File: src/rtl/srm_pkg.sv
// Shared encodings for the SRM controller: instruction opcodes, ALU operation
// codes, FSM state and decoded instruction class.
package srm_pkg;

    localparam int SRM_DW = 16;
    localparam int SRM_RW = 3;

    localparam logic [2:0] OPC_MOV = 3'b110;
    localparam logic [2:0] OPC_ALU = 3'b101;

    localparam logic [1:0] OP_MOVIMM = 2'b10;
    localparam logic [1:0] OP_MOVREG = 2'b00;
    localparam logic [1:0] OP_ADD    = 2'b00;
    localparam logic [1:0] OP_CMP    = 2'b01;
    localparam logic [1:0] OP_AND    = 2'b10;
    localparam logic [1:0] OP_MVN    = 2'b11;

    localparam logic [1:0] ALU_ADD = 2'b00;
    localparam logic [1:0] ALU_SUB = 2'b01;
    localparam logic [1:0] ALU_AND = 2'b10;
    localparam logic [1:0] ALU_NOT = 2'b11;

    typedef enum logic [2:0] {
        S_WAIT   = 3'd0,
        S_DECODE = 3'd1,
        S_GET_A  = 3'd2,
        S_GET_B  = 3'd3,
        S_EXEC   = 3'd4,
        S_WR_REG = 3'd5,
        S_WR_IMM = 3'd6
    } state_e;

    typedef enum logic [2:0] {
        C_MOVIMM = 3'd0,
        C_MOVREG = 3'd1,
        C_ADD    = 3'd2,
        C_CMP    = 3'd3,
        C_AND    = 3'd4,
        C_MVN    = 3'd5,
        C_ILL    = 3'd6
    } iclass_e;

endpackage

File: src/rtl/srm_if.sv
// Bus between the CPU wrapper/datapath and the SRM controller. The controller
// uses the slave view; the wrapper and datapath side uses the master view.
interface srm_if;
    import srm_pkg::*;

    logic [SRM_DW-1:0] in;
    logic              load;
    logic              s;
    logic              w;
    logic              illegal;
    logic [SRM_RW-1:0] readnum;
    logic [SRM_RW-1:0] writenum;
    logic              write;
    logic              loada;
    logic              loadb;
    logic              loadc;
    logic              loads;
    logic              asel;
    logic              bsel;
    logic              vsel;
    logic [1:0]        shift;
    logic [1:0]        ALUop;
    logic [SRM_DW-1:0] datapath_in;

    modport slave (
        input  in, load, s,
        output w, illegal, readnum, writenum, write, loada, loadb, loadc,
               loads, asel, bsel, vsel, shift, ALUop, datapath_in
    );

    modport master (
        output in, load, s,
        input  w, illegal, readnum, writenum, write, loada, loadb, loadc,
               loads, asel, bsel, vsel, shift, ALUop, datapath_in
    );

endinterface

File: src/rtl/srm_instr_dec.sv
// Combinational instruction decoder: splits IR into register/shift fields,
// sign-extends imm8 and classifies the instruction.
module srm_instr_dec
    import srm_pkg::*;
#(
    parameter int DW = SRM_DW,
    parameter int RW = SRM_RW
) (
    input  logic [DW-1:0] ir,
    output logic [RW-1:0] rn,
    output logic [RW-1:0] rd,
    output logic [RW-1:0] rm,
    output logic [1:0]    sh,
    output logic [DW-1:0] sximm8,
    output iclass_e       iclass,
    output logic          illegal
);

    logic [2:0] opcode;
    logic [1:0] op;

    assign opcode = ir[15:13];
    assign op     = ir[12:11];
    assign rn     = ir[10:8];
    assign rd     = ir[7:5];
    assign sh     = ir[4:3];
    assign rm     = ir[2:0];
    assign sximm8 = {{(DW-8){ir[7]}}, ir[7:0]};

    always_comb begin
        iclass = C_ILL;
        if (opcode == OPC_MOV) begin
            if (op == OP_MOVIMM)      iclass = C_MOVIMM;
            else if (op == OP_MOVREG) iclass = C_MOVREG;
        end else if (opcode == OPC_ALU) begin
            case (op)
                OP_ADD:  iclass = C_ADD;
                OP_CMP:  iclass = C_CMP;
                OP_AND:  iclass = C_AND;
                default: iclass = C_MVN;
            endcase
        end
    end

    assign illegal = (iclass == C_ILL);

endmodule

File: src/rtl/srm_controller.sv
// SRM controller: instruction register plus a Moore FSM that sequences the
// datapath for one instruction per start pulse. All control outputs are registered.
module srm_controller
    import srm_pkg::*;
#(
    parameter int DW = SRM_DW,
    parameter int RW = SRM_RW
) (
    input  logic  clk,
    input  logic  rst_n,
    srm_if.slave  bus
);

    state_e        state_q, state_d;
    logic [DW-1:0] ir_q, ir_d;

    logic          w_q, w_d;
    logic          illegal_q, illegal_d;
    logic [RW-1:0] readnum_q, readnum_d;
    logic [RW-1:0] writenum_q, writenum_d;
    logic          write_q, write_d;
    logic          loada_q, loada_d;
    logic          loadb_q, loadb_d;
    logic          loadc_q, loadc_d;
    logic          loads_q, loads_d;
    logic          asel_q, asel_d;
    logic          vsel_q, vsel_d;
    logic [1:0]    shift_q, shift_d;
    logic [1:0]    aluop_q, aluop_d;

    logic [RW-1:0] rn, rd, rm;
    logic [1:0]    sh;
    logic [DW-1:0] sximm8;
    iclass_e       iclass;
    logic          dec_illegal;

    srm_instr_dec #(.DW(DW), .RW(RW)) u_dec (
        .ir      (ir_q),
        .rn      (rn),
        .rd      (rd),
        .rm      (rm),
        .sh      (sh),
        .sximm8  (sximm8),
        .iclass  (iclass),
        .illegal (dec_illegal)
    );

    // A start takes priority over a simultaneous load so the old IR executes.
    always_comb begin
        state_d = state_q;
        ir_d    = ir_q;
        case (state_q)
            S_WAIT: begin
                if (bus.s)         state_d = S_DECODE;
                else if (bus.load) ir_d    = bus.in;
            end
            S_DECODE: begin
                case (iclass)
                    C_MOVIMM:        state_d = S_WR_IMM;
                    C_MOVREG, C_MVN: state_d = S_GET_B;
                    C_ADD, C_CMP,
                    C_AND:           state_d = S_GET_A;
                    default:         state_d = S_WAIT;
                endcase
            end
            S_GET_A:  state_d = S_GET_B;
            S_GET_B:  state_d = S_EXEC;
            S_EXEC:   state_d = (iclass == C_CMP) ? S_WAIT : S_WR_REG;
            default:  state_d = S_WAIT;
        endcase
    end

    // Outputs are decoded from the next state so each state sees them while resident.
    always_comb begin
        w_d        = 1'b0;
        illegal_d  = (state_q == S_DECODE) && dec_illegal;
        readnum_d  = '0;
        writenum_d = '0;
        write_d    = 1'b0;
        loada_d    = 1'b0;
        loadb_d    = 1'b0;
        loadc_d    = 1'b0;
        loads_d    = 1'b0;
        asel_d     = 1'b0;
        vsel_d     = 1'b0;
        shift_d    = 2'b00;
        aluop_d    = ALU_ADD;
        case (state_d)
            S_WAIT: w_d = 1'b1;
            S_GET_A: begin
                readnum_d = rn;
                loada_d   = 1'b1;
            end
            S_GET_B: begin
                readnum_d = rm;
                loadb_d   = 1'b1;
            end
            S_EXEC: begin
                shift_d = sh;
                asel_d  = (iclass == C_MOVREG) || (iclass == C_MVN);
                case (iclass)
                    C_CMP:   aluop_d = ALU_SUB;
                    C_AND:   aluop_d = ALU_AND;
                    C_MVN:   aluop_d = ALU_NOT;
                    default: aluop_d = ALU_ADD;
                endcase
                if (iclass == C_CMP) loads_d = 1'b1;
                else                 loadc_d = 1'b1;
            end
            S_WR_REG: begin
                writenum_d = rd;
                write_d    = 1'b1;
            end
            S_WR_IMM: begin
                writenum_d = rn;
                vsel_d     = 1'b1;
                write_d    = 1'b1;
            end
            default: ;
        endcase
    end

    always_ff @(posedge clk or negedge rst_n) begin
        if (!rst_n) begin
            state_q    <= S_WAIT;
            ir_q       <= '0;
            w_q        <= 1'b1;
            illegal_q  <= 1'b0;
            readnum_q  <= '0;
            writenum_q <= '0;
            write_q    <= 1'b0;
            loada_q    <= 1'b0;
            loadb_q    <= 1'b0;
            loadc_q    <= 1'b0;
            loads_q    <= 1'b0;
            asel_q     <= 1'b0;
            vsel_q     <= 1'b0;
            shift_q    <= 2'b00;
            aluop_q    <= ALU_ADD;
        end else begin
            state_q    <= state_d;
            ir_q       <= ir_d;
            w_q        <= w_d;
            illegal_q  <= illegal_d;
            readnum_q  <= readnum_d;
            writenum_q <= writenum_d;
            write_q    <= write_d;
            loada_q    <= loada_d;
            loadb_q    <= loadb_d;
            loadc_q    <= loadc_d;
            loads_q    <= loads_d;
            asel_q     <= asel_d;
            vsel_q     <= vsel_d;
            shift_q    <= shift_d;
            aluop_q    <= aluop_d;
        end
    end

    assign bus.w           = w_q;
    assign bus.illegal     = illegal_q;
    assign bus.readnum     = readnum_q;
    assign bus.writenum    = writenum_q;
    assign bus.write       = write_q;
    assign bus.loada       = loada_q;
    assign bus.loadb       = loadb_q;
    assign bus.loadc       = loadc_q;
    assign bus.loads       = loads_q;
    assign bus.asel        = asel_q;
    assign bus.bsel        = 1'b0;
    assign bus.vsel        = vsel_q;
    assign bus.shift       = shift_q;
    assign bus.ALUop       = aluop_q;
    assign bus.datapath_in = sximm8;

endmodule

File: src/flat_wrapper.sv
// flat-port wrapper written by rule: the top's interface ports become plain ports
module srm_controller_flat import srm_pkg::*;
#(
    parameter int DW = SRM_DW,
    parameter int RW = SRM_RW
)
  (clk, rst_n, bus_in, bus_load, bus_s, bus_w, bus_illegal, bus_readnum, bus_writenum, bus_write, bus_loada, bus_loadb, bus_loadc, bus_loads, bus_asel, bus_bsel, bus_vsel, bus_shift, bus_ALUop, bus_datapath_in);
  srm_if bus_i ();
  input  logic clk;
  input  logic rst_n;
  input wire logic [$bits(bus_i.in)-1:0] bus_in;
  input wire logic [$bits(bus_i.load)-1:0] bus_load;
  input wire logic [$bits(bus_i.s)-1:0] bus_s;
  output wire logic [$bits(bus_i.w)-1:0] bus_w;
  output wire logic [$bits(bus_i.illegal)-1:0] bus_illegal;
  output wire logic [$bits(bus_i.readnum)-1:0] bus_readnum;
  output wire logic [$bits(bus_i.writenum)-1:0] bus_writenum;
  output wire logic [$bits(bus_i.write)-1:0] bus_write;
  output wire logic [$bits(bus_i.loada)-1:0] bus_loada;
  output wire logic [$bits(bus_i.loadb)-1:0] bus_loadb;
  output wire logic [$bits(bus_i.loadc)-1:0] bus_loadc;
  output wire logic [$bits(bus_i.loads)-1:0] bus_loads;
  output wire logic [$bits(bus_i.asel)-1:0] bus_asel;
  output wire logic [$bits(bus_i.bsel)-1:0] bus_bsel;
  output wire logic [$bits(bus_i.vsel)-1:0] bus_vsel;
  output wire logic [$bits(bus_i.shift)-1:0] bus_shift;
  output wire logic [$bits(bus_i.ALUop)-1:0] bus_ALUop;
  output wire logic [$bits(bus_i.datapath_in)-1:0] bus_datapath_in;
  assign bus_i.in = bus_in;
  assign bus_i.load = bus_load;
  assign bus_i.s = bus_s;
  assign bus_w = bus_i.w;
  assign bus_illegal = bus_i.illegal;
  assign bus_readnum = bus_i.readnum;
  assign bus_writenum = bus_i.writenum;
  assign bus_write = bus_i.write;
  assign bus_loada = bus_i.loada;
  assign bus_loadb = bus_i.loadb;
  assign bus_loadc = bus_i.loadc;
  assign bus_loads = bus_i.loads;
  assign bus_asel = bus_i.asel;
  assign bus_bsel = bus_i.bsel;
  assign bus_vsel = bus_i.vsel;
  assign bus_shift = bus_i.shift;
  assign bus_ALUop = bus_i.ALUop;
  assign bus_datapath_in = bus_i.datapath_in;
  srm_controller #(.DW(DW), .RW(RW)) u_core (.clk(clk), .rst_n(rst_n), .bus(bus_i));
endmodule
File: config.mk
export PLATFORM = ihp-sg13g2
export DESIGN_NAME = srm_controller_flat
export DESIGN_NICKNAME = d
export VERILOG_FILES = /design/src/rtl/srm_pkg.sv /design/src/rtl/srm_if.sv /design/src/rtl/srm_instr_dec.sv /design/src/rtl/srm_controller.sv /design/src/flat_wrapper.sv
export SDC_FILE = /design/constraint.sdc
export NUM_CORES = 1
export LEC_CHECK = 0
export BUFFER_PORTS_ARGS = -buffer_cell sg13g2_buf_4
export CAP_MARGIN = 5
export CORE_UTILIZATION = 30
export CTS_BUF_LIST = sg13g2_buf_4 sg13g2_buf_8
export CTS_CLUSTER_DIAMETER = 200
export DETAILED_ROUTE_END_ITERATION = 8
export GPL_TIMING_DRIVEN = 0
export RECOVER_POWER = 50
export SYNTH_ARGS = -nofsm -noshare
export SYNTH_HDL_FRONTEND = slang
export SYNTH_SLANG_ARGS = --single-unit
export TNS_END_PERCENT = 10
File: constraint.sdc
create_clock -name clk -period 2.4 [get_ports clk]
set_input_delay 0.24 -clock clk [delete_from_list [all_inputs] [get_ports clk]]
set_output_delay 0.24 -clock clk [all_outputs]
set_load 0.02 [all_outputs]
==> metrics.md, run 1 <==
| Metric | Value |
|---|---|
| Status | `finished clean` |
| Fmax | `748 MHz` |
| Chip width | `133 um` |
| Worst path cell trace | `nor2b_2, nand4_1, a21oi_2, nand4_1, o21ai_1` |
| IO Pins | `56` |
| Family with the most delay on the worst path | `simple AND/OR/NAND/NOR gates` |
| # hold bufs at CTS | `0` |
| Sw Ratio | `25.3%` |
| Mapped Nets | `159` |
| PD cells | `606 nW/um2` |
| CP max stage delay | `300 ps` |
| Sequential fraction of the synthesis area | `64.6%` |
| Routed len/inst | `24.8 um` |
| R2R Path Start | `u_core.ir_q[11]` |
| Final Hold Vio Count | `0` |
| Sequential power share | `55.6%` |
| DIE HEIGHT | `133 um` |
| Clock sink count | `38` |
| Sequential cell area | `1860 um2` |
| NetSw | `573 uW` |
| Total CTS buffers | `9` |
| Max-cap violations | `0` |
| Placed Instances | `202` |
| Worst setup EP type | `flop` |
| R2r worst-path depth | `5` |
| DR vias | `1,096` |
| Worst-path clk slew | `40 ps` |
| Worst Hold End | `u_core.ir_q[7]` |
| Slew Viols, Final | `0` |
| RSZ-0062 raised after global routing | `no` |
| TritonCTS clock tree | `built` |
| Max transition margin | `87.7%` |
| Placer's final routability congestion estimate | `0.501` |
| Setup violations, final | `0` |
| 1st-pass router iterations | `4` |
| Data arrival time of the critical path | `1410 ps` |
| First-pass GRT wire length | `8110 um` |
| Syn. warnings | `1` |
| CTS Root Cell | `buf_4` |
| Die Area | `17,700 um2` |
| Mapped Avg Cell Area | `20.7 um2` |
| Max IR drop VDD | `5540 uV` |
| Overall Global Routing Usage | `4.48%` |
| WHS Path Cells | `2` |
| Core area | `9210 um2` |
| # Taps | `0` |
| Nature of the critical path startpoint | `flop` |
| Rows | `25` |
| Hpwl dp | `4340 um` |
| Fin crit share | `55.7%` |
| Most Frequent Cell on Critical Path | `nand4_1` |
| Nets | `233` |
| Clock tree buffer depth | `2` |
| IO buf count | `54` |
| Antenna diodes | `0` |
| Drt drc | `0` |
| Crit Path Class | `reg2reg` |
| GR Util Metal3 | `7.32%` |
| CTS resizes | `0` |
| Clock Latency Late Sink | `220 ps` |
| Vias in the first global route | `1,217` |
| Filler instances | `574` |
| Shortest period the worst path allows | `1340 ps` |
| CP Max Fanout | `5` |
| Pleak | `362 nW` |
| Crit. Startpoint | `u_core.ir_q[11]` |
| H-tree depth | `3` |
| P_int | `1.69 mW` |
| Grt ovf | `0` |
| Seq cells post-synth | `38` |
| GRT Max-Usage Layer | `Metal2` |
| Mapped Area | `2880 um2` |
| Drt initial violations | `32` |
| Buf+Inv Stages, Crit Path | `0` |
| Comb power frac | `32.4%` |
| Clock Power Share | `12.0%` |
| Least-Margin Pin Slew | `310 ps` |
| Via/cell ratio | `5.15` |
| Max-fanout violation count | `0` |
| Initial Util | `31.3%` |
| Final setup TNS | `0 ps` |
| R2R Setup Slk | `1060 ps` |
| Req. time, crit path | `2480 ps` |
| Synth unique cells | `23` |
| Routed Antenna Nets | `0` |
| Setup bufs post-CTS | `0` |
| Hold Path Origin | `bus_in[7]` |
| Synth Instances | `139` |
| Grt Metal4 use | `0%` |
| Area of the multi-input gates | `815 um2` |
| Initial antenna violation count | `0` |
| CP max-delay cell | `nand4_1` |
| P&R area growth vs syn | `29.8%` |
| Non-Filler Instances | `213` |
| WL final | `5280 um` |
| HP Class | `in2reg` |
| Proportion of layout cells with a drive suffix above 1 | `22.5%` |
| R2r endpoint | `u_core.bus.readnum[0]` |
| Worst Skew | `2.98 ps` |
| Largest net degree at the start of global routing | `9` |
| Metal2 global-route usage | `11.1%` |
## area by class of cell
cell class                      count  share of cell area, %
Sequential cell                    38                   49.7
Multi-Input combinational cell     70                   21.8
Timing Repair Buffer               63                   19.2
Buffer                             20                   3.88
Tie cell                            1                  0.194
Clock buffer                        9                   3.49
Inverter                           10                   1.45
Clock inverter                      2                  0.291
## worst reg2reg max path, stage delays in order (launching register included)
cell and delay [ps]:
dfrbpq_1 210, nor2b_2 140, nand4_1 300, a21oi_2 120
nand4_1 250, o21ai_1 170
## power groups by stage
stage                     clock network (mW)  registers [mW]  logic [mW]
final                                  0.273            1.26       0.734
after global placement                     0            1.29       0.743
after detailed placement                   0            1.28       0.779
after floorplan                            0            1.29       0.400
after CTS                              0.284            1.27       0.782
after global routing                   0.311            1.29       0.794
## cell usage in the layout (no fill, tap or decap), drive strengths merged
| cell | instances |
|---|---|
| buf | 92 |
| dfrbpq | 38 |
| mux2 | 16 |
| inv | 12 |
| and2 | 9 |
| nor2b | 8 |
| o21ai | 6 |
| a22oi | 5 |
| nand2 | 4 |
| nor2 | 4 |
| nand3 | 4 |
| nand2b | 3 |
| nand4 | 2 |
| nand3b | 2 |
| and4 | 2 |
| and3 | 1 |
| nor3 | 1 |
| a21oi | 1 |
| or3 | 1 |
| or2 | 1 |
| tielo | 1 |
## cells in the mapped netlist
cell type	number	area, um2
and3_1	1	12.7
mux2_2	1	20.0
nand2_1	4	29.0
buf_1	20	145
inv_1	10	54.4
tielo	1	7.26
nor2b_2	1	12.7
mux2_1	15	272
nor2_1	4	29.0
nand2b_1	3	27.2
or2_1	1	9.07
nand4_1	2	21.8
and2_1	9	81.6
o21ai_1	6	54.4
and4_1	2	29.0
nand3b_1	2	25.4
a21oi_2	1	14.5
dfrbpq_1	38	1860
or3_1	1	12.7
a22oi_1	5	54.2
nor3_1	1	9.07
nor2b_1	7	63.5
nand3_1	4	36.3
## how the worst max path moves through the flow
stage / endpoint / depth (start not counted)
after global placement: u_core.bus.readnum[0] / 5
final: u_core.bus.readnum[0] / 5
after floorplan: u_core.bus.readnum[0] / 5
after global routing: u_core.bus.readnum[0] / 6
after detailed placement: u_core.ir_q[11] / 7
after CTS: u_core.bus.readnum[0] / 5
## per-stage QoR
step | area (um2) | hold slack, ps | setup slack, ps | power, mW | utilization, %
2_1_floorplan | 2880 | 263 | 1340 | 1.69 | -
3_5_place_dp | 3730 | 281 | 1020 | 2.06 | 40.5
3_3_place_gp | 3670 | 274 | 1100 | 2.03 | 39.8
4_1_cts | 3870 | 193 | 1030 | 2.33 | 42.1
5_1_grt | 3740 | 177 | 872 | 2.39 | 40.7
6_report | 3740 | 207 | 1060 | 2.27 | 40.7
## kinds of logic (layout without fill, tap and decap cells)
| kind of cell | Yosys count | count (layout) | synth area share (%) |
|---|---|---|---|
| simple gates | 42 | 42 | 13.8 |
| flops | 38 | 38 | 64.6 |
| buf+inv | 30 | 104 | 6.92 |
| mux | 16 | 16 | 10.1 |
| compound gates | 12 | 12 | 4.27 |
| other cells | 1 | 1 | 0.252 |
## per-layer routing
metal,vias to the layer above,routed length (um)
Metal4,0,30
Metal2,473,2810
Metal3,2,2450
Metal5,-,0
Metal1,621,-
## flip-flops by register name, summed over array words and instances (netlist names)
signal and count:
u_core.ir_q 16, u_core.bus.readnum 3, u_core.bus.writenum 3, u_core.state_q 3, u_core.bus.ALUop 2, u_core.bus.shift 2
u_core.bus.asel 1, u_core.bus.illegal 1, u_core.bus.loada 1, u_core.bus.loadb 1, u_core.bus.loadc 1, u_core.bus.loads 1
u_core.bus.vsel 1, u_core.bus.w 1, u_core.bus.write 1
Power figures use the tool's default switching activity.
==> inputs of run 2 (changes only) <==
- ABC_AREA: default -> 1
- clock period: 2.4 -> 1.3 ns (I/O delays scaled with it)
==> run 2 against run 1 <==
  * Worst setup slack lost 900 ps
  * Highest routed layer unchanged
  * Critical path depth is 3 higher
  * Hold slack got worse by 120 ps
  * First-iteration DRC count increased by 9.4%
  * Non-clock buffer count increased by 1
  * Utilization grew 0.16 points
  * Power is 82% higher
  * Synthesized area grew 0.19%
  * Clock-buffer cell count stayed put
  * Die area rose by 0.14%
  * Clock power grew 84%
==> metrics.md, run 2 <==
| Metric | Value |
|---|---|
| Max transition margin | `90.6% (+3.0 points)` |
| Syn. warnings | `1 (unchanged)` |
| Die Area | `17,700 um2 (+0.14%)` |
| Nature of the critical path startpoint | `flop` |
| Seq cells post-synth | `38 (unchanged)` |
| Mapped Avg Cell Area | `18.9 um2 (-9.0%)` |
| Chip width | `133 um (about the same)` |
| Worst path depth | `8 (+3)` |
| Max FFs per register | `16 (unchanged)` |
| Fin worst setup slack | `163 ps (-900 ps)` |
| Most Frequent Cell on Critical Path | `nand2_2` |
| Grt ovf | `0 (unchanged)` |
| Crit Path Class | `reg2reg` |
| Hpwl dp | `4420 um (+1.9%)` |
| Clock Latency Late Sink | `220 ps (about the same)` |
| Commonest non-fill, non-tap cell in the layout | `buf_4` |
| Clock tree buffer depth | `2 (unchanged)` |
| Synth top area share | `64.4% (-0.13 points)` |
| R2r worst-path depth | `8 (+3)` |
| Sequential fraction of the synthesis area | `64.4% (-0.13 points)` |
| CTS resizes | `0 (unchanged)` |
| Worst setup EP type | `flop` |
| CP Max Fanout | `5 (unchanged)` |
| Dpl ws | `102 ps (-921 ps)` |
| Max-fanout violation count | `0 (unchanged)` |
| Via/cell ratio | `4.94 (-3.9%)` |
| Rows | `25 (unchanged)` |
| Req. time, crit path | `1400 ps (-1080 ps)` |
| Setup violations, final | `0 (unchanged)` |
| Routed len/inst | `23.3 um (-5.9%)` |
| Fin crit share | `87.4% (+32 points)` |
| Mapped Nets | `173 (+8.8%)` |
| Pleak | `360 nW (-0.81%)` |
| Synth Instances | `153 (+10%)` |
| Synth unique cells | `22 (-4.3%)` |
| Status | `finished clean` |
| Metal2 WL | `2930 um (+4.5%)` |
| CP max-delay cell | `dfrbpq_1` |
| Mapped Area | `2890 um2 (+0.19%)` |
| PD cells | `1100 nW/um2 (+81%)` |
| Drt initial violations | `35 (+9.4%)` |
| Worst-path clk slew | `40 ps (about the same)` |
| Metal4 wire length | `12 um (-60%)` |
| Worst Skew | `3.08 ps (+0.0964 ps)` |
| Data arrival time of the critical path | `1240 ps (-170 ps)` |
| Max-cap violations | `0 (unchanged)` |
| Final setup TNS | `0 ps (unchanged)` |
| Fmax | `880 MHz (+18%)` |
| Ys flop type | `dfrbpq_1` |
| Total CTS buffers | `9 (unchanged)` |
| Largest net degree at the start of global routing | `9 (unchanged)` |
| Top post-synthesis cells by count | `dfrbpq_1, buf_1, nand2_1` |
| Least-Margin Pin Slew | `235 ps (-74.2 ps)` |
| IO buf count | `54 (unchanged)` |
| TritonCTS clock tree | `built` |
| Overall Global Routing Usage | `4.41% (-0.078 points)` |
| Worst path cell trace | `nand2_2, nor3_2, nand3_1, nand2_2, nand2_2, nor2b_2, nand4_1, nand2_1` |
| 1st-pass router iterations | `4 (unchanged)` |
| HP Class | `in2reg` |
| # hold bufs at CTS | `0 (unchanged)` |
| Fin Hold WS | `82.5 ps (-125 ps)` |
| P&R area growth vs syn | `30.1%` |
| CP max stage delay | `210 ps (-90 ps)` |
| Core area | `9210 um2 (unchanged)` |
| Most frequent cells in the layout | `buf_4, buf_1, dfrbpq_1, inv_1, nand2_1` |
| Slew Viols, Final | `0 (unchanged)` |
| Setup bufs post-CTS | `0 (unchanged)` |
| RSZ-0062 raised after global routing | `no` |
| Drt drc | `0 (unchanged)` |
| Buf+Inv Stages, Crit Path | `0 (unchanged)` |
| WL final | `5300 um (+0.25%)` |
| Nets | `247 (+6.0%)` |
| IO Pins | `56 (unchanged)` |
| Antenna diodes | `0 (unchanged)` |
| Max IR drop VDD | `4280 uV (-23%)` |
| Top cell type by total area after synthesis | `dfrbpq_1` |
| Count leader, synth | `dfrbpq_1` |
| DR vias | `1,122 (+2.4%)` |
| # Taps | `0 (unchanged)` |
| Proportion of layout cells with a drive suffix above 1 | `27.8% (+5.2 points)` |
| Initial Util | `31.4% (+0.059 points)` |
| Initial antenna violation count | `0 (unchanged)` |
| Clock sink count | `38 (unchanged)` |
| H-tree depth | `3 (unchanged)` |
| Final Hold Vio Count | `0 (unchanged)` |
| CTS Root Cell | `buf_4` |
| Routed Antenna Nets | `0 (unchanged)` |
| Synth top area cells | `dfrbpq_1, mux2_1, buf_1` |
| Vias in the first global route | `1,203 (-1.2%)` |
| First-pass GRT wire length | `8180 um (+0.80%)` |
| Shortest period the worst path allows | `1140 ps (-200 ps)` |
| DIE HEIGHT | `133 um (about the same)` |
| Metal3 WL post-DR | `2350 um (-3.8%)` |
| Family with the most delay on the worst path | `simple AND/OR/NAND/NOR gates` |
| WHS Path Cells | `3 (+1)` |
| Largest register by flop count | `u_core.ir_q` |
| Placer's final routability congestion estimate | `0.568 (+13%)` |
==> run 2: cell count changes after synthesis, sizes merged, moves of 5 or more <==
cell / before / now
a21oi: 1 / 7
a22oi: 5 / 0
and2: 9 / 0
inv: 10 / 15
mux2: 16 / 9
nand2: 4 / 23
nor2: 4 / 16
==> run 2: path summary, 6_finish.rpt <==
path | to | from | slack (ps)
worst min-delay path | u_core.ir_q[14] | bus_in[14] | 80
worst max register to register | u_core.bus.readnum[1] | u_core.ir_q[13] | 160
max in group asynchronous | u_core.bus.loads | rst_n | 690
worst max-delay path | u_core.bus.readnum[1] | u_core.ir_q[13] | 160
worst min register to register | u_core.bus.shift[1] | u_core.ir_q[4] | 290
min in group asynchronous | u_core.bus.vsel | rst_n | 290
==> run 2: area by class of cell <==
class,instances,area [um2]
buffer,21,156
clock buffer,9,131
clock inverter,2,10.9
fill,585,5450
inverter,15,83.5
multi-input combinational,78,780
sequential,38,1860
tie,1,7.26
timing repair buffer,63,728
==> run 2: worst min-delay path: stages <==
cell and delay [ps]:
buf_4 60, nor2_1 50, a21oi_1 30
==> run 2: power by group <==
group / total [mW] / internal (mW) / switching, mW
clock network: 0.501 / 0.258 / 0.243
logic: 1.31 / 0.626 / 0.686
registers: 2.31 / 2.16 / 0.146
==> run 2: routing by layer <==
layer | global-route usage (%) | part of all wire (%) | vias to the layer above
Metal5 | 0 | 0 | -
Metal2 | 11.3 | 55 | 468
Metal3 | 6.84 | 44 | 8
Metal4 | 0 | 0.23 | 0
Metal1 | - | - | 646
==> run 2: stage by stage <==
stage | cells | utilization (%) | area, um2 | power [mW]
floorplan | 153 | - | 2890 | 3.09
global placement | 207 | 39.9 | 3670 | 3.71
detailed placement | 216 | 40.6 | 3740 | 3.75
CTS | 227 | 42.1 | 3880 | 4.26
global route | 227 | 40.8 | 3760 | 4.36
finish | 227 | 40.8 | 3760 | 4.12
==> run 2: cells by family (layout without fill, tap and decap cells) <==
family	Yosys count	after routing	synth area share [%]
and+or+nand+nor	58	58	17.8
DFF	38	38	64.4
buffers and inverters	36	110	8.29
AOI/OAI and AO/OA	11	11	3.45
muxes	9	9	5.72
other	1	1	0.251
